## src/rtl/vis_pkg.sv

```systemverilog
// -----------------------------------------------------------------------------
// vis_pkg
// Shared definitions for the visibility frame controller.
//   state_e       controller state (IDLE, ARM, RUN)
//   VIS_*         default loop lengths, frame length and bank count
//   cnt_w()       counter/index width helper (never narrower than 1 bit)
// -----------------------------------------------------------------------------
package vis_pkg;

  typedef enum logic [1:0] {
    IDLE = 2'd0,
    ARM  = 2'd1,
    RUN  = 2'd2
  } state_e;

  localparam int VIS_LOOP0  = 3;
  localparam int VIS_LOOP1  = 5;
  localparam int VIS_COUNT  = VIS_LOOP0 * VIS_LOOP1;
  localparam int VIS_BLOCKS = 1024;
  localparam int VIS_BANKS  = 2;
  localparam int VIS_BSB    = $clog2(VIS_BANKS) - 1;

  // Width of a counter that runs 0..n-1; a 1-deep counter still gets 1 bit.
  function automatic int cnt_w(input int n);
    return (n > 1) ? $clog2(n) : 1;
  endfunction

endpackage

```

## src/rtl/vis_bank_alloc.sv

```systemverilog
// -----------------------------------------------------------------------------
// vis_bank_alloc
// Output-bank bookkeeping: per-bank full flags, reader release and the
// lowest-index free-bank priority encoder.
//   clock, reset_n      clock, synchronous active-low reset
//   set_i, set_bank_i   mark a bank full (frame completed into it)
//   rel_i, rel_bank_i   reader releases a bank (ignored if not full/out of range)
//   excl_en_i/_bank_i   hide the bank currently being written from the search
//   full_o              registered full flags
//   free_any_o          at least one eligible bank is free
//   free_idx_o          lowest-index eligible free bank
// The search uses the registered flags only, so a release becomes visible to
// allocation one cycle after it is applied.
// -----------------------------------------------------------------------------
module vis_bank_alloc
  import vis_pkg::*;
#(
  parameter int BANKS = VIS_BANKS,
  parameter int BW    = cnt_w(BANKS)
) (
  input  logic             clock,
  input  logic             reset_n,
  input  logic             set_i,
  input  logic [BW-1:0]    set_bank_i,
  input  logic             rel_i,
  input  logic [BW-1:0]    rel_bank_i,
  input  logic             excl_en_i,
  input  logic [BW-1:0]    excl_bank_i,
  output logic [BANKS-1:0] full_o,
  output logic             free_any_o,
  output logic [BW-1:0]    free_idx_o
);

  logic [BANKS-1:0] full_q, full_d;
  logic [BANKS-1:0] avail;

  // NOTE: every combinational output gets a default before any branch, so no
  // path leaves a value unassigned and no latch is inferred.
  always_comb begin
    full_d = full_q;
    if (rel_i && (int'(rel_bank_i) < BANKS)) full_d[rel_bank_i] = 1'b0;
    // A set and a release on different banks both land; on the same bank the
    // bank is still being written (not full), so the set wins.
    if (set_i) full_d[set_bank_i] = 1'b1;
  end

  always_comb begin
    avail = ~full_q;
    if (excl_en_i) avail[excl_bank_i] = 1'b0;
    free_any_o = |avail;
    free_idx_o = '0;
    // Walk downward so the lowest free index is the last one written.
    for (int i = BANKS - 1; i >= 0; i--) begin
      if (avail[i]) free_idx_o = BW'(i);
    end
  end

  // NOTE: state registers use non-blocking assignments so every flop samples
  // the pre-edge values, independent of block ordering.
  always_ff @(posedge clock) begin
    if (!reset_n) full_q <= '0;
    else          full_q <= full_d;
  end

  assign full_o = full_q;

endmodule

```

## src/rtl/vis_frame_ctrl.sv

```systemverilog
// -----------------------------------------------------------------------------
// vis_frame_ctrl
// Sequencing controller for the correlator array and its banked visibility
// SRAM. Counts accepted samples into inner/outer loops, partial-sum blocks and
// integration frames, and allocates/fills output banks.
//   clock, reset_n          clock, synchronous active-low reset
//   enable_i                run request
//   valid_i                 sample valid (one sample per cycle)
//   rel_i, rel_bank_i       reader releases a bank
//   valid_o/first_o/next_o/last_o, cntlo_o/cnthi_o
//                           per-sample strobes and counters, 1 cycle after accept
//   wbank_o                 bank currently being written
//   vis_start_o             first sample of a frame
//   vis_frame_o             frame completed (cycle after last_o)
//   bank_full_o             per-bank data-awaiting-readout flags
//   overflow_o              sticky: samples dropped for lack of a free bank
// Optional macro FRAME_SEQ_EN adds frame_seq_o (completed-frame counter) and
// bank_seq_o (frame number last written into each bank).
// -----------------------------------------------------------------------------
module vis_frame_ctrl
  import vis_pkg::*;
#(
  parameter int LOOP0  = VIS_LOOP0,
  parameter int LOOP1  = VIS_LOOP1,
  parameter int BLOCKS = VIS_BLOCKS,
  parameter int BANKS  = VIS_BANKS
) (
  input  logic                      clock,
  input  logic                      reset_n,
  input  logic                      enable_i,
  input  logic                      valid_i,
  input  logic                      rel_i,
  input  logic [cnt_w(BANKS)-1:0]   rel_bank_i,
  output logic                      valid_o,
  output logic                      first_o,
  output logic                      next_o,
  output logic                      last_o,
  output logic [cnt_w(LOOP0)-1:0]   cntlo_o,
  output logic [cnt_w(LOOP1)-1:0]   cnthi_o,
  output logic [cnt_w(BANKS)-1:0]   wbank_o,
  output logic                      vis_start_o,
  output logic                      vis_frame_o,
  output logic [BANKS-1:0]          bank_full_o,
  output logic                      overflow_o
`ifdef FRAME_SEQ_EN
  ,
  output logic [15:0]               frame_seq_o,
  output logic [BANKS*16-1:0]       bank_seq_o
`endif
);

  localparam int LW  = cnt_w(LOOP0);
  localparam int HW  = cnt_w(LOOP1);
  localparam int KW  = cnt_w(BLOCKS);
  localparam int BW  = cnt_w(BANKS);
  localparam logic [LW-1:0] LO_MAX  = LW'(LOOP0 - 1);
  localparam logic [HW-1:0] HI_MAX  = HW'(LOOP1 - 1);
  localparam logic [KW-1:0] BLK_MAX = KW'(BLOCKS - 1);

  state_e          state_q, state_d;
  logic [LW-1:0]   lo_q, lo_d;          // index of the next sample to accept
  logic [HW-1:0]   hi_q, hi_d;
  logic [KW-1:0]   blk_q, blk_d;
  logic [BW-1:0]   wbank_q, wbank_d;
  logic [LW-1:0]   cntlo_q, cntlo_d;    // index of the sample just accepted
  logic [HW-1:0]   cnthi_q, cnthi_d;
  logic            valid_q, valid_d, first_q, first_d, next_q, next_d;
  logic            last_q, last_d, start_q, start_d, frame_q, frame_d;
  logic            ovf_q, ovf_d, en_prev_q;

  logic            lo_wrap, hi_wrap, frame_end, set_en, excl_en;
  logic            free_any;
  logic [BW-1:0]   free_idx;
  logic [BANKS-1:0] full;

  // During RUN the bank being written must not be picked as "another" bank.
  assign excl_en = (state_q == RUN);

  vis_bank_alloc #(.BANKS(BANKS), .BW(BW)) u_alloc (
    .clock       (clock),
    .reset_n     (reset_n),
    .set_i       (set_en),
    .set_bank_i  (wbank_q),
    .rel_i       (rel_i),
    .rel_bank_i  (rel_bank_i),
    .excl_en_i   (excl_en),
    .excl_bank_i (wbank_q),
    .full_o      (full),
    .free_any_o  (free_any),
    .free_idx_o  (free_idx)
  );

  always_comb begin
    state_d   = state_q;
    lo_d      = lo_q;
    hi_d      = hi_q;
    blk_d     = blk_q;
    wbank_d   = wbank_q;
    cntlo_d   = cntlo_q;
    cnthi_d   = cnthi_q;
    valid_d   = 1'b0;
    first_d   = 1'b0;
    next_d    = 1'b0;
    last_d    = 1'b0;
    start_d   = 1'b0;
    frame_d   = last_q;                 // frame pulse trails last_o by one cycle
    set_en    = 1'b0;
    lo_wrap   = (lo_q == LO_MAX);
    hi_wrap   = (hi_q == HI_MAX);
    frame_end = 1'b0;
    ovf_d     = ovf_q;
    if (enable_i && !en_prev_q) ovf_d = 1'b0;

    case (state_q)
      IDLE: if (enable_i) state_d = ARM;
      ARM: begin
        if (!enable_i) begin
          state_d = IDLE;               // host gave up while waiting for a bank
        end else if (free_any) begin
          wbank_d = free_idx;
          state_d = RUN;
        end else if (valid_i) begin
          ovf_d = 1'b1;
        end
      end
      RUN: begin
        if (valid_i) begin
          valid_d   = 1'b1;
          cntlo_d   = lo_q;
          cnthi_d   = hi_q;
          first_d   = (lo_q == '0) && (hi_q == '0);
          next_d    = lo_wrap;
          start_d   = first_d && (blk_q == '0);
          frame_end = lo_wrap && hi_wrap && (blk_q == BLK_MAX);
          lo_d      = lo_wrap ? '0 : lo_q + 1'b1;
          if (lo_wrap) hi_d = hi_wrap ? '0 : hi_q + 1'b1;
          if (lo_wrap && hi_wrap) blk_d = (blk_q == BLK_MAX) ? '0 : blk_q + 1'b1;
          if (frame_end) begin
            last_d = 1'b1;
            set_en = 1'b1;
            // enable_i is only honoured here, so a mid-frame drop lets the
            // frame finish before returning to IDLE.
            if (!enable_i)     state_d = IDLE;
            else if (free_any) wbank_d = free_idx;
            else               state_d = ARM;
          end
        end
      end
      default: state_d = IDLE;
    endcase
  end

  always_ff @(posedge clock) begin
    if (!reset_n) begin
      state_q   <= IDLE;
      lo_q      <= '0;
      hi_q      <= '0;
      blk_q     <= '0;
      wbank_q   <= '0;
      cntlo_q   <= '0;
      cnthi_q   <= '0;
      valid_q   <= 1'b0;
      first_q   <= 1'b0;
      next_q    <= 1'b0;
      last_q    <= 1'b0;
      start_q   <= 1'b0;
      frame_q   <= 1'b0;
      ovf_q     <= 1'b0;
      en_prev_q <= 1'b0;
    end else begin
      state_q   <= state_d;
      lo_q      <= lo_d;
      hi_q      <= hi_d;
      blk_q     <= blk_d;
      wbank_q   <= wbank_d;
      cntlo_q   <= cntlo_d;
      cnthi_q   <= cnthi_d;
      valid_q   <= valid_d;
      first_q   <= first_d;
      next_q    <= next_d;
      last_q    <= last_d;
      start_q   <= start_d;
      frame_q   <= frame_d;
      ovf_q     <= ovf_d;
      en_prev_q <= enable_i;
    end
  end

  assign valid_o     = valid_q;
  assign first_o     = first_q;
  assign next_o      = next_q;
  assign last_o      = last_q;
  assign cntlo_o     = cntlo_q;
  assign cnthi_o     = cnthi_q;
  assign wbank_o     = wbank_q;
  assign vis_start_o = start_q;
  assign vis_frame_o = frame_q;
  assign bank_full_o = full;
  assign overflow_o  = ovf_q;

`ifdef FRAME_SEQ_EN
  logic [15:0]         seq_q, seq_d;
  logic [BANKS*16-1:0] bseq_q, bseq_d;
  logic [BW-1:0]       done_q, done_d;   // bank the last frame completed into

  always_comb begin
    seq_d  = seq_q;
    bseq_d = bseq_q;
    done_d = frame_end ? wbank_q : done_q;
    // Numbered from 0: the slot takes the pre-increment count.
    if (last_q) begin
      seq_d = seq_q + 16'd1;
      bseq_d[int'(done_q)*16 +: 16] = seq_q;
    end
  end

  // NOTE: the per-bank sequence slots are visible outputs that must read 0
  // after reset, so this small register array is reset like any other state.
  always_ff @(posedge clock) begin
    if (!reset_n) begin
      seq_q  <= '0;
      bseq_q <= '0;
      done_q <= '0;
    end else begin
      seq_q  <= seq_d;
      bseq_q <= bseq_d;
      done_q <= done_d;
    end
  end

  assign frame_seq_o = seq_q;
  assign bank_seq_o  = bseq_q;
`endif

endmodule

```

## config.mk

```make
export PLATFORM = ihp-sg13g2
export DESIGN_NAME = vis_frame_ctrl
export DESIGN_NICKNAME = d
export VERILOG_FILES = /design/src/rtl/vis_pkg.sv /design/src/rtl/vis_bank_alloc.sv /design/src/rtl/vis_frame_ctrl.sv
export SDC_FILE = /design/constraint.sdc
export NUM_CORES = 1
export LEC_CHECK = 0
export BUFFER_PORTS_ARGS = -buffer_cell sg13g2_buf_4
export CORE_ASPECT_RATIO = 0.75
export CORE_MARGIN = 24
export CORE_UTILIZATION = 40
export CTS_CLUSTER_SIZE = 7
export DETAILED_ROUTE_END_ITERATION = 16
export GPL_ROUTABILITY_DRIVEN = 0
export PLACE_DENSITY = 0.71
export RECOVER_POWER = 100
export SETUP_SLACK_MARGIN = 0.1
export SLEW_MARGIN = 5
export SYNTH_ARGS = -nofsm -noshare
export SYNTH_HDL_FRONTEND = slang
export SYNTH_SLANG_ARGS = --single-unit
```

## constraint.sdc

```tcl
create_clock -name clock -period 1.6 [get_ports clock]
set_clock_uncertainty 0.15 [all_clocks]
set_input_delay 0 -clock clock [delete_from_list [all_inputs] [get_ports clock]]
set_output_delay 0 -clock clock [all_outputs]
set_load 0.05 [all_outputs]
```

# ---- Yosys cells after proc, flatten, opt, wreduce, memory -nomap -nowiden
# Index checks and enable logic that the tools add are counted.
dict set report totals {
  reg_bits 33
  input_bits 6
  output_inout_bits 15
  elab_cells 94
}
dict set report op_classes {
  n_addsub 3
  order_cmp 4
  eq_ne 10
  mux 34
  n_bitwise 6
  reduce_logical 21
}
# operator n
set ops {}
lappend ops {{$mux 2} 11}
lappend ops {{$mux 1} 17}
lappend ops {{$reduce_and 3->1} 4}
lappend ops {{$add 10x1->10 const B} 1}
lappend ops {{$eq 10x10->1 const B} 1}
lappend ops {{$logic_not 10->1} 1}
lappend ops {{$mux 10} 1}
lappend ops {{$logic_and 1x1->1} 7}
lappend ops {{$ne 3x3->1 const B} 2}
lappend ops {{$not 2->2} 3}
lappend ops {{$pmux 2 s3} 1}
lappend ops {{$reduce_and 5->1} 1}
lappend ops {{$and 2x2->2} 2}
lappend ops {{$eq 2x2->1 const B} 2}
lappend ops {{$logic_not 2->1} 2}
lappend ops {{$lt 1x2->1 const B} 2}
lappend ops {{$ne 2x2->1 const B} 2}
lappend ops {{$reduce_and 2->1} 2}
lappend ops {{$add 3x1->3 const B} 1}
lappend ops {{$eq 3x3->1 const B} 1}
lappend ops {{$logic_not 3->1} 1}
lappend ops {{$mux 3} 1}
lappend ops {{$add 2x1->2 const B} 1}
lappend ops {{$demux 1 s1} 2}
lappend ops {{8 further kinds} 9}

# ---- Logic depth before layout (Yosys ltp)
# Gate-level depths: netlist of run 1.
dict set report logic_depth {
  depth_word 14
  ltp_mapped 7
  depth_no_buf 6
}

# ---- Hierarchy
# From an unflattened synthesis of run 1, not the netlist that was laid out.
dict set report hier_totals {
  hier_cells 182
  hier_area_um2 3039.0
}
# module instances cells_per_inst area_each_um2 seq_area_each_um2
set modules_own_cells {}
lappend modules_own_cells {vis_frame_ctrl 1 167 2815.9 1518.7}
lappend modules_own_cells {vis_bank_alloc 1 15 223.1 98.0}

# ---- Least setup slack after synthesis of run 1
# No wires, ideal clock.
dict set report synth_timing {
  path_type {register to register}
  from {reg hi_q[2]}
  to {reg state_q[0]}
  setup_time_ps 138
  t_arrival_ps 977
  required_time_ps 1312
  path_slack_ps 335
  stages_incl_launch_ff 7
  n_path_buf 1
  period_less_slack_ps 1265
  path_cell_list {dfrbpq_1 -> nor2b_2 -> and4_1 -> buf_8 -> and4_2 -> nand2_2 -> a221oi_1}
}
dict set report synth_via {
  elab_chain_cells 5
}
# element line
set synth_lines {}
lappend synth_lines {{from (decl)} vis_frame_ctrl.sv:62} ;# logic [HW-1:0] hi_q, hi_d;
lappend synth_lines {{from (signal assigned)} vis_frame_ctrl.sv:173} ;# hi_q <= hi_d;
lappend synth_lines {{$eq 3x3->1} vis_frame_ctrl.sv:109} ;# hi_wrap = (hi_q == HI_MAX);
lappend synth_lines {{$logic_and 1x1->1 (2 in a row)} vis_frame_ctrl.sv:134} ;# frame_end = lo_wrap && hi_wrap && (blk_q == BLK_MAX);
lappend synth_lines {{$ne 2x1->1 (no line)} n/a}
lappend synth_lines {{$reduce_and 5->1 (no line)} n/a}
lappend synth_lines {{to (signal assigned)} vis_frame_ctrl.sv:171} ;# state_q <= state_d;
lappend synth_lines {{to (decl)} vis_frame_ctrl.sv:60} ;# state_e state_q, state_d;
# No other way between the ends.
# A chain may end at the register's enable or synchronous reset.

# ---- Final worst setup path of run 1
# Same ends and word-level chain as after synthesis.

==> results of run 1 <==
logic make-up after synthesis:
logic type | Yosys count | share of synthesized area [%]
AOI/OAI and AO/OA | 25 | 8.49
xor gates and xnor gates | 11 | 5.42
buffers and inverters | 15 | 4.86
DFF | 33 | 54.9
other | 1 | 0.246
and+or+nand+nor | 83 | 26.1
how the worst max path moves through the flow:
stage                     slack, ns  cells after the start                      end                  from
after floorplan                0.33                      6  state_q[0]$_SDFFE_PN0P_  hi_q[2]$_SDFFE_PN0P_
after global placement         0.25                      5  state_q[0]$_SDFFE_PN0P_  hi_q[2]$_SDFFE_PN0P_
after detailed placement       0.19                      5  state_q[0]$_SDFFE_PN0P_  hi_q[2]$_SDFFE_PN0P_
after CTS                      0.17                      5  state_q[0]$_SDFFE_PN0P_  hi_q[2]$_SDFFE_PN0P_
after global routing           0.06                      5  state_q[0]$_SDFFE_PN0P_  hi_q[2]$_SDFFE_PN0P_
final                          0.18                      5  state_q[0]$_SDFFE_PN0P_  hi_q[2]$_SDFFE_PN0P_
layout make-up:
class                           instances  area [um2]  area share (%)
Multi-Input combinational cell        119        1170            32.4
Tie cell                               33         240            6.61
Inverter                                8        43.5            1.20
Sequential cell                        33        1620            44.6
Timing Repair Buffer                   41         381            10.5
Clock inverter                          7        38.1            1.05
Clock buffer                            9         131            3.61
what timing repair did:
item,CTS,global route
hold buffers,6,0
setup buffers,0,4
resized for setup,0,1
endpoints found under the hold margin,18,0
endpoints found under the setup margin,0,5
synthesized netlist by cell type (2+ instances only):
library cell	number
inv_1	8
nand3_1	12
and2_1	5
nor2_1	21
and4_1	3
buf_8	3
o21ai_1	7
and3_1	2
nand3b_1	2
nand4_1	5
nor2b_1	4
dfrbpq_1	33
xnor2_1	3
xor2_1	8
nor4_1	4
nor2b_2	2
nand2_1	10
nor3_1	4
a21o_1	3
a22oi_1	4
a21oi_1	10
buf_1	4
nand2b_1	4
state kept, by name, indices dropped and copies added, names as in the netlist:
| register | cells |
|---|---|
| blk_q | 10 |
| cnthi_o | 3 |
| hi_q | 3 |
| cntlo_o | 2 |
| lo_q | 2 |
| state_q | 2 |
| u_alloc.full_o | 2 |
| en_prev_q | 1 |
| first_o | 1 |
| last_o | 1 |
| next_o | 1 |
| overflow_o | 1 |
| valid_o | 1 |
| vis_frame_o | 1 |
| vis_start_o | 1 |
| wbank_o | 1 |
power breakdown:
group / total, uW / internal (uW) / switching, uW
registers: 1120 / 1120 / 3.71
clock network: 421 / 219 / 203
logic: 54.4 / 21.8 / 32.6
through the flow:
| stage | hold slack (ns) | util, % | instance area (um2) | worst slack (ns) |
|---|---|---|---|---|
| 2_1_floorplan | -0.0474 | - | 3180 | 0.335 |
| 3_3_place_gp | 0.0272 | 48.6 | 3450 | 0.252 |
| 3_5_place_dp | 0.0296 | 48.6 | 3450 | 0.186 |
| 4_1_cts | 0.149 | 52.3 | 3720 | 0.171 |
| 5_1_grt | 0.153 | 51.0 | 3620 | 0.0568 |
| 6_report | 0.136 | 51.0 | 3620 | 0.176 |
per-layer routing:
layer / track usage (%) / part of all wire, %
Metal5: 0 / 0
Metal4: 0 / 0.97
Metal3: 7.46 / 49
Metal2: 9.59 / 50
layout by cell type, fill, tap and decap left out, drive strengths merged:
cell and n:
and3 2, nand3b 2, and4 4, nand2 11, dlygate4sd3 6, nor2 22, nor4 4, dfrbpq 33
nand4 5, and2 5, nand3 12, nor3 4, a22oi 4, buf 44, inv 15, tiehi 33
xor2 8, a221oi 1, or2 1, xnor2 3, nor2b 6, or4 1, nand2b 4, a21o 3
o21ai 7, a21oi 10
==> results.txt, run 1 <==
Status: finished, final reports clean
Number of nets in the final layout: 251
Data required time of the worst path: 1.53 ns
Power per Cell Area: 442 nW/um2
Starting density of the core: 41.5%
Num Clock Sinks: 33
Worst max-slew margin expressed relative to the limit: 89.4%
Top-area cell type share of the netlist area: 54.9%
Worst Hold Endpoint: vis_frame_o$_SDFF_PN0_
Critical path's most frequent cell: and4_1
HPWL after DPL: 3.89 mm
Clock transition time at the flip-flop clock pins of the worst setup and hold paths: 0.04 ns
Crit-path leading delay family: simple AND/OR/NAND/NOR gates
Insertion delay to the later sink of the worst-skew pair: 0.23 ns
Critical R2R Launch: hi_q[2]$_SDFFE_PN0P_
Clock tree from TritonCTS: built
CTS Root Buffer Type: buf_4
Non-Filler Instances: 250
H-tree depth: 3
Cells along the critical path: nor2b_2 -> and4_1 -> and4_1 -> nand2_2 -> a221oi_1
Depth of the most critical reg-to-reg path: 5
Period utilization: 89.0%
Count of buffers from port buffering: 20
Amount of wire on Metal4 after detailed routing: 49 um
Detailed-route wire length per cell: 20.2 um
Post-layout minimum cycle time: 1.42 ns
Depth of the worst hold-timing path: 1
Startpoint of the most critical hold path: last_o$_SDFF_PN0_
Worst reg2reg endpoint: state_q[0]$_SDFFE_PN0P_
Slew @ Worst Pin: 0.267 ns
Horizontal extent of the die: 147 um
Y dimension of the die: 122 um
Buffers from clock root to sink, at most: 2
Setup crit end kind: register
Filler instances: 419
Number of top-level pins: 21
Syn Std Cell Area: 2950 um2
Number of nets with antenna violations after routing: 0
Iteration-0 DRC Markers: 95
Number of max-fanout violations in the final report: 0
Sum of Metal3 wire segment lengths after detailed routing: 2.48 mm
Prevailing post-synth register cell: dfrbpq_1
All-Layer GR Usage: 4.19%
Worst-path fanout max: 8
Number of cells in the design after placement: 224
Global-route wire length before repair: 8.21 mm
Cell with the biggest individual delay on the critical path: and4_1
Area grow syn2layout: 23.0%
Number of unique standard cell types used by synthesis: 30
RSZ-0062 raised after global routing: false
Setup-failing EPs final: 0
Count of mapped cells out of synthesis: 168
Largest net degree at the start of global routing: 9
DR pass1 iterations: 4
Synthesized flop and latch total: 33
Hold violation total from the final report: 0
Via count of the first global-routing pass: 1366
Initial antenna violation count: 0
Number of warning messages in the yosys log: 1
DRC errors left: 0
Overall routed net length: 5.04 mm
Maximum single-stage delay on the critical path: 0.27 ns
Clock buffer count from CTS: 9
Final-report max-slew violation count: 0
Classification of the worst-slack hold path: register to register
Dominant cell type by area after synthesis: dfrbpq_1
Average size of a mapped cell: 17.5 um2
Top cells by area in the synthesized netlist: dfrbpq_1 55%, nor2_1 5.2%, xor2_1 3.9%
N_diodes: 0
Worst reg-to-reg setup slack: 0.18 ns
IR Drop Worst-Case VDD: 5.52 mV
CP Buf/Inv Count: 0
Vias per std cell: 5.32
Wl on Metal2: 2.51 mm
Site Rows: 19
Overall via count from detail_route: 1331
Core region area: 7100 um2
Tap Count: 0
Class of the most critical setup path: register to register
Kind of start point of the critical path: register
Setup total negative slack: 0 ns
Max-Cap Viols: 0
Total power: 1600 uW
Timing-limited maximum frequency: 702 MHz
Arr. time, crit path: 1.36 ns
Floorplan die area: 18000 um2
Seq/Total Area, Yosys: 54.9%
Fraction of layout instances using a drive strength above 1: 6.80%
LEAKAGE: 0.229 uW
Global route overflow: 0
Power figures use the tool's default switching activity.
==> run 2: changes to the inputs <==
--- a/config.mk
+++ b/config.mk
@@ -12,10 +12,11 @@
 export CTS_CLUSTER_SIZE = 7
 export DETAILED_ROUTE_END_ITERATION = 16
 export GPL_ROUTABILITY_DRIVEN = 0
-export PLACE_DENSITY = 0.71
+export PLACE_DENSITY = 0.7
 export RECOVER_POWER = 100
 export SETUP_SLACK_MARGIN = 0.1
 export SLEW_MARGIN = 5
 export SYNTH_ARGS = -nofsm -noshare
 export SYNTH_HDL_FRONTEND = slang
+export SYNTH_HIERARCHICAL = 1
 export SYNTH_SLANG_ARGS = --single-unit
==> results.txt, run 2 <==
Post-layout minimum cycle time: 1.37 ns (-0.0580 ns)
Fraction of layout instances using a drive strength above 1: 5.02% (-1.8 points)
Clock tree from TritonCTS: built
Setup total negative slack: 0 ns (unchanged)
Setup-failing EPs final: 0 (unchanged)
Worst max-slew margin expressed relative to the limit: 90.3% (+0.92 points)
Buffers from clock root to sink, at most: 2 (unchanged)
Power per Cell Area: 433 nW/um2 (-2.0%)
Count of mapped cells out of synthesis: 182 (+8.3%)
Detailed-route wire length per cell: 19.9 um (-1.6%)
Period utilization: 85.4% (-3.6 points)
Num Clock Sinks: 33 (unchanged)
Syn Std Cell Area: 3040 um2 (+3.1%)
Combined area of the multi-input logic cells: 1240 um2 (+5.7%)
Dominant cell by count in the synthesized netlist: dfrbpq_1
Number of unique standard cell types used by synthesis: 27 (-10%)
Classification of the worst-slack hold path: register to register
Largest net degree at the start of global routing: 9 (unchanged)
Final core utilization: 51.4% (+0.40 points)
Dominant cell type by area after synthesis: dfrbpq_1
Worst-path fanout max: 8 (unchanged)
Area grow syn2layout: 21.9%
Max-Cap Viols: 0 (unchanged)
Status: finished, final reports clean
Hold violation total from the final report: 0 (unchanged)
Final-report max-slew violation count: 0 (unchanged)
RSZ-0062 raised after global routing: false
Total power: 1600 uW (+0.18%)
Kind of start point of the critical path: register
Most flops, register: blk_q
Setup crit end kind: register
Tap Count: 0 (unchanged)
Min Hold Slack: 0.150 ns (+0.0138 ns)
Overall routed net length: 5.14 mm (+2.0%)
IR Drop Worst-Case VDD: 5.51 mV (-0.35%)
Horizontal extent of the die: 149 um (+1.1%)
Filler instances: 431 (+2.9%)
Iteration-0 DRC Markers: 121 (+27%)
Clock buffer count from CTS: 9 (unchanged)
Vias per std cell: 5.48 (+3.0%)
Max reg flops: 10 (unchanged)
H-tree depth: 3 (unchanged)
N_diodes: 0 (unchanged)
Number of top-level pins: 21 (unchanged)
Slew @ Worst Pin: 0.244 ns (-0.0231 ns)
Data required time of the worst path: 1.55 ns (+0.02 ns)
Count of cells resized by post-cts repair: 0 (unchanged)
Number of nets in the final layout: 260 (+3.6%)
Number of max-fanout violations in the final report: 0 (unchanged)
CTS Root Buffer Type: buf_4
Top-area cell type share of the netlist area: 53.2% (-1.7 points)
HPWL after DPL: 3.83 mm (-1.5%)
Arr. time, crit path: 1.32 ns (-0.04 ns)
Starting density of the core: 42.2% (+0.69 points)
Average size of a mapped cell: 16.7 um2 (-4.8%)
Via count of the first global-routing pass: 1409 (+3.1%)
Synthesized flop and latch total: 33 (unchanged)
Y dimension of the die: 123 um (+0.94%)
All-Layer GR Usage: 4.10% (-0.098 points)
Initial antenna violation count: 0 (unchanged)
Overall via count from detail_route: 1420 (+6.7%)
Seq/Total Area, Yosys: 53.2% (-1.7 points)
Global route overflow: 0 (unchanged)
Clock transition time at the flip-flop clock pins of the worst setup and hold paths: 0.04 ns (about the same)
DR pass1 iterations: 4 (unchanged)
Top cells by area in the synthesized netlist: dfrbpq_1 53%, a21oi_1 5.1%, mux2_1 4.2%
DRC errors left: 0 (unchanged)
Count of buffers from port buffering: 20 (unchanged)
Number of nets with antenna violations after routing: 0 (unchanged)
Prevailing post-synth register cell: dfrbpq_1
LEAKAGE: 0.229 uW (+0.10%)
Insertion delay to the later sink of the worst-skew pair: 0.22 ns (about the same)
Site Rows: 19 (unchanged)
Timing-limited maximum frequency: 732 MHz (+4.2%)
Most frequent cells in the layout: 33 x dfrbpq_1, 33 x tiehi, 27 x buf_1
Floorplan die area: 18400 um2 (+2.0%)
Number of warning messages in the yosys log: 4 (+3)
Most frequent cells after synthesis: 33 x dfrbpq_1, 17 x a21oi_1, 16 x nor2_1
Class of the most critical setup path: register to register
Global-route wire length before repair: 8.45 mm (+3.0%)
Core region area: 7200 um2 (+1.5%)
Storage cell area: 1620 um2 (unchanged)
## run 2: cell count changes after synthesis, moves of 5 or more
cell | previous run | this run
xor2_1 | 8 | 0
a21oi_1 | 10 | 17
mux2_1 | 0 | 7
nand3_1 | 12 | 5
or3_1 | 0 | 7
and2_1 | 5 | 10
inv_1 | 8 | 13
nor2_1 | 21 | 16
or2_1 | 1 | 6
## run 2: what timing repair did
| item | CTS | global route |
|---|---|---|
| hold buffers | 7 | 0 |
| endpoints found under the setup margin | 0 | 1 |
| setup buffers | 0 | 1 |
| endpoints found under the hold margin | 20 | 0 |
## run 2: per-stage QoR
step                      cells  worst slack, ns  cell area, um2
after floorplan             213            0.194            3260
after global placement      235            0.248            3540
after detailed placement    235            0.194            3540
after CTS                   258            0.177            3820
after global routing        259            0.116            3710
final                       259            0.234            3710
## run 2: worst max-delay path: stages (launching register included)
cell and delay [ns]:
dfrbpq_1 0.23, nand3b_1 0.15, or4_1 0.32, nor3_1 0.21, a22oi_1 0.12, nor2b_1 0.06
## run 2: cells by family after synthesis
kind of cell / Yosys count / share of synthesized area [%]
AOI/OAI and AO/OA: 32 / 9.85
xor gates and xnor gates: 2 / 0.955
buffers and inverters: 21 / 5.25
DFF: 33 / 53.2
muxes: 7 / 4.18
other: 2 / 0.478
and+or+nand+nor: 85 / 26.1
## run 2: worst paths after layout
kind / from / to / slack, ns / cells past startpoint
setup / recovery: state_q[0]$_SDFFE_PN0P_ / u_alloc/full_o[0]$_SDFF_PN0_ / 0.23 / 5
hold / removal: last_o$_SDFF_PN0_ / vis_frame_o$_SDFF_PN0_ / 0.15 / 1
setup reg to reg: state_q[0]$_SDFFE_PN0P_ / u_alloc/full_o[0]$_SDFF_PN0_ / 0.23 / 5
hold reg to reg: last_o$_SDFF_PN0_ / vis_frame_o$_SDFF_PN0_ / 0.15 / 1
## run 2: layout make-up
cell class	instances	area share, %
clock buffer	9	3.53
clock inverter	7	1.03
inverter	13	1.91
multi-input combinational	126	33.5
sequential	33	43.6
tie	33	6.46
timing repair buffer	38	9.94
## run 2: per-layer routing
layer   wire length [um]  track usage (%)
Metal2              2810             10.1
Metal4                71                0
Metal3              2260             6.67
Metal5                 0                0
## run 2: report_power, final
group          switching (uW)  internal (uW)
clock network             203            219
logic                    32.8           24.3
registers                3.35           1120
total                     239           1360
==> run 3: changes to the inputs <==
--- a/config.mk
+++ b/config.mk
@@ -14,6 +14,7 @@
 export GPL_ROUTABILITY_DRIVEN = 0
 export PLACE_DENSITY = 0.7
 export RECOVER_POWER = 100
+export REMOVE_ABC_BUFFERS = 1
 export SETUP_SLACK_MARGIN = 0.1
 export SLEW_MARGIN = 5
 export SYNTH_ARGS = -nofsm -noshare
==> constraint.sdc (replaced) <==
create_clock -name clock -period 1.6 [get_ports clock]
set_clock_uncertainty 0.15 [all_clocks]
set_input_delay 0.16 -clock clock [delete_from_list [all_inputs] [get_ports clock]]
set_output_delay 0.16 -clock clock [all_outputs]
set_load 0.05 [all_outputs]
==> results.txt, run 3 (synthesized netlist as in run 2, its figures left out) <==
Largest net degree at the start of global routing: 9 (unchanged)
Data required time of the worst path: 1.56 ns (about the same)
Arr. time, crit path: 1.40 ns (+0.08 ns)
Depth of the worst hold-timing path: 4 (+3)
Via count of the first global-routing pass: 1391 (-1.3%)
Starting density of the core: 42.2% (unchanged)
Class of the most critical setup path: input pin to register
CTS Root Buffer Type: buf_4
Tap Count: 0 (unchanged)
Setup crit end kind: register
Overall via count from detail_route: 1391 (-2.0%)
Classification of the worst-slack hold path: input pin to register
Number of nets in the final layout: 261 (+0.38%)
Iteration-0 DRC Markers: 66 (-45%)
Clock tree from TritonCTS: built
Depth of the most critical reg-to-reg path: 6 (+1)
Y dimension of the die: 123 um (unchanged)
Number of cells in the design after placement: 235 (unchanged)
Worst Setup Slack post-DPL: 0.212 ns (+0.0182 ns)
Horizontal extent of the die: 149 um (unchanged)
Count of buffers from port buffering: 20 (unchanged)
Number of nets with antenna violations after routing: 0 (unchanged)
HPWL after DPL: 3.74 mm (-2.4%)
RSZ-0062 raised after global routing: true
Clock transition time at the flip-flop clock pins of the worst setup and hold paths: 0.04 ns (about the same)
Number of max-fanout violations in the final report: 0 (unchanged)
Worst Hold Endpoint: u_alloc/full_o[1]$_SDFF_PN0_
Amount of wire on Metal4 after detailed routing: 72 um (+1.4%)
Insertion delay to the later sink of the worst-skew pair: 0.23 ns (about the same)
Vias per std cell: 5.35 (-2.4%)
Most flops, register: blk_q
Global-route wire length before repair: 8.24 mm (-2.6%)
DR pass1 iterations: 4 (unchanged)
Initial antenna violation count: 0 (unchanged)
LEAKAGE: 0.228 uW (-0.47%)
Setup total negative slack: 0 ns (unchanged)
Post-layout minimum cycle time: 1.44 ns (+0.0726 ns)
Detailed-route wire length per cell: 19.1 um (-3.7%)
IR Drop Worst-Case VDD: 2.08 mV (-62%)
DRC errors left: 0 (unchanged)
Final core utilization: 51.2% (-0.18 points)
Floorplan die area: 18400 um2 (unchanged)
Power per Cell Area: 433 nW/um2 (about the same)
Fraction of layout instances using a drive strength above 1: 5.38% (+0.37 points)
Worst max-slew margin expressed relative to the limit: 88.6% (-1.7 points)
Site Rows: 19 (unchanged)
Combined area of the multi-input logic cells: 1250 um2 (+0.58%)
H-tree depth: 3 (unchanged)
Combinational fraction of design power: 3.3% (-0.3 points)
Number of top-level pins: 21 (unchanged)
Critical R2R Launch: wbank_o$_SDFFE_PN0P_
Setup-failing EPs final: 0 (unchanged)
Status: finished, final reports clean
Core region area: 7200 um2 (unchanged)
Area grow syn2layout: 21.5%
Share of total power consumed by net switching: 14.9% (about the same)
Clock group share of total power: 26.5% (+0.2 points)
Kind of start point of the critical path: input pin
Net load switching power: 239 uW (-0.15%)
Num Clock Sinks: 33 (unchanged)
Overall routed net length: 4.97 mm (-3.3%)
Sum of Metal3 wire segment lengths after detailed routing: 2.28 mm (+0.66%)
Hold violation total from the final report: 0 (unchanged)
Area after detailed placement: 3540 um2 (unchanged)
Startpoint of the most critical hold path: rel_bank_i
Worst reg2reg endpoint: wbank_o$_SDFFE_PN0P_
Storage cell area: 1620 um2 (unchanged)
Final-report max-slew violation count: 0 (unchanged)
Most frequent cells in the layout: 33 x dfrbpq_1, 33 x tiehi, 31 x buf_1
Timing-limited maximum frequency: 695 MHz (-5.0%)
Non-Filler Instances: 260 (+0.39%)
Fin worst setup slack: 0.161 ns (-0.0726 ns)
All-Layer GR Usage: 4.07% (-0.027 points)
Wl on Metal2: 2.62 mm (-6.7%)
Worst-path fanout max: 6 (-2)
Slew @ Worst Pin: 0.287 ns (+0.0433 ns)
Max-Cap Viols: 0 (unchanged)
Buffers from clock root to sink, at most: 2 (unchanged)
Period utilization: 89.9% (+4.5 points)
Design Area, Final: 3690 um2 (-0.34%)
N_diodes: 0 (unchanged)
Filler instances: 440 (+2.1%)
Global route overflow: 0 (unchanged)
Max reg flops: 10 (unchanged)
Worst reg-to-reg setup slack: 0.25 ns (+0.02 ns)
Clock buffer count from CTS: 9 (unchanged)
Cell-internal power: 1360 uW (-0.27%)
Seq pwr share: 70.3% (+0.2 points)
run 3: cell count changes in the layout (fill, tap and decap cells not counted):
cell / previous run / this run
buf_1: 27 / 31
dlygate4sd3_1: 7 / 4
nor3_1: 9 / 8
nor3_2: 0 / 1
run 3: area by class of cell:
| cell class | count | share of cell area, % |
|---|---|---|
| multi-input cells | 126 | 33.8 |
| inverters | 13 | 1.92 |
| tie cells | 33 | 6.49 |
| repair buffers | 39 | 9.43 |
| clock buffers | 9 | 3.54 |
| clock inverters | 7 | 1.03 |
| flip-flops and latches | 33 | 43.8 |
run 3: worst max-delay path, cell delays in order:
cell and delay, ns:
dlygate4sd3_1 0.36, buf_4 0.10, nand3b_1 0.09, or4_1 0.26
buf_1 0.10, nor3_1 0.12, mux2_1 0.19
run 3: power by group through the flow:
stage | logic, uW | clock network, uW | registers [uW]
global placement | 46.8 | 0 | 1140
finish | 52.1 | 423 | 1120
floorplan | 24.7 | 0 | 1140
global route | 59.2 | 480 | 1120
CTS | 53.1 | 438 | 1120
detailed placement | 46.8 | 0 | 1140
run 3: timing repair:
item	in CTS	in global routing
setup buffers	0	5
setup endpoints to repair	0	12
hold buffers	4	0
hold endpoints to repair	7	0
resized for setup	0	3
run 3: how the worst max path moves through the flow:
stage / from / to / cells past startpoint
2_1_floorplan: state_q[0]$_SDFFE_PN0P_ / blk_q[9]$_SDFFE_PN0P_ / 4
3_3_place_gp: wbank_o$_SDFFE_PN0P_ / wbank_o$_SDFFE_PN0P_ / 6
3_5_place_dp: wbank_o$_SDFFE_PN0P_ / wbank_o$_SDFFE_PN0P_ / 6
4_1_cts: valid_i / blk_q[4]$_SDFFE_PN0P_ / 7
5_1_grt: valid_i / vis_start_o$_SDFF_PN0_ / 6
6_report: valid_i / blk_q[7]$_SDFFE_PN0P_ / 7
run 3: stage by stage:
stage               total power, uW  hold WS, ns
finish                         1600       0.0355
global route                   1660       0.0248
CTS                            1610       0.0228
detailed placement             1180        0.120
global placement               1180        0.115
floorplan                      1160       0.0965
run 3: per-layer routing:
layer / vias to the layer above / part of all wire (%) / GRT usage (%)
Metal1: 764 / - / -
Metal2: 617 / 53 / 9.66
Metal3: 10 / 46 / 6.88
Metal5: - / 0 / 0
Metal4: 0 / 1.4 / 0
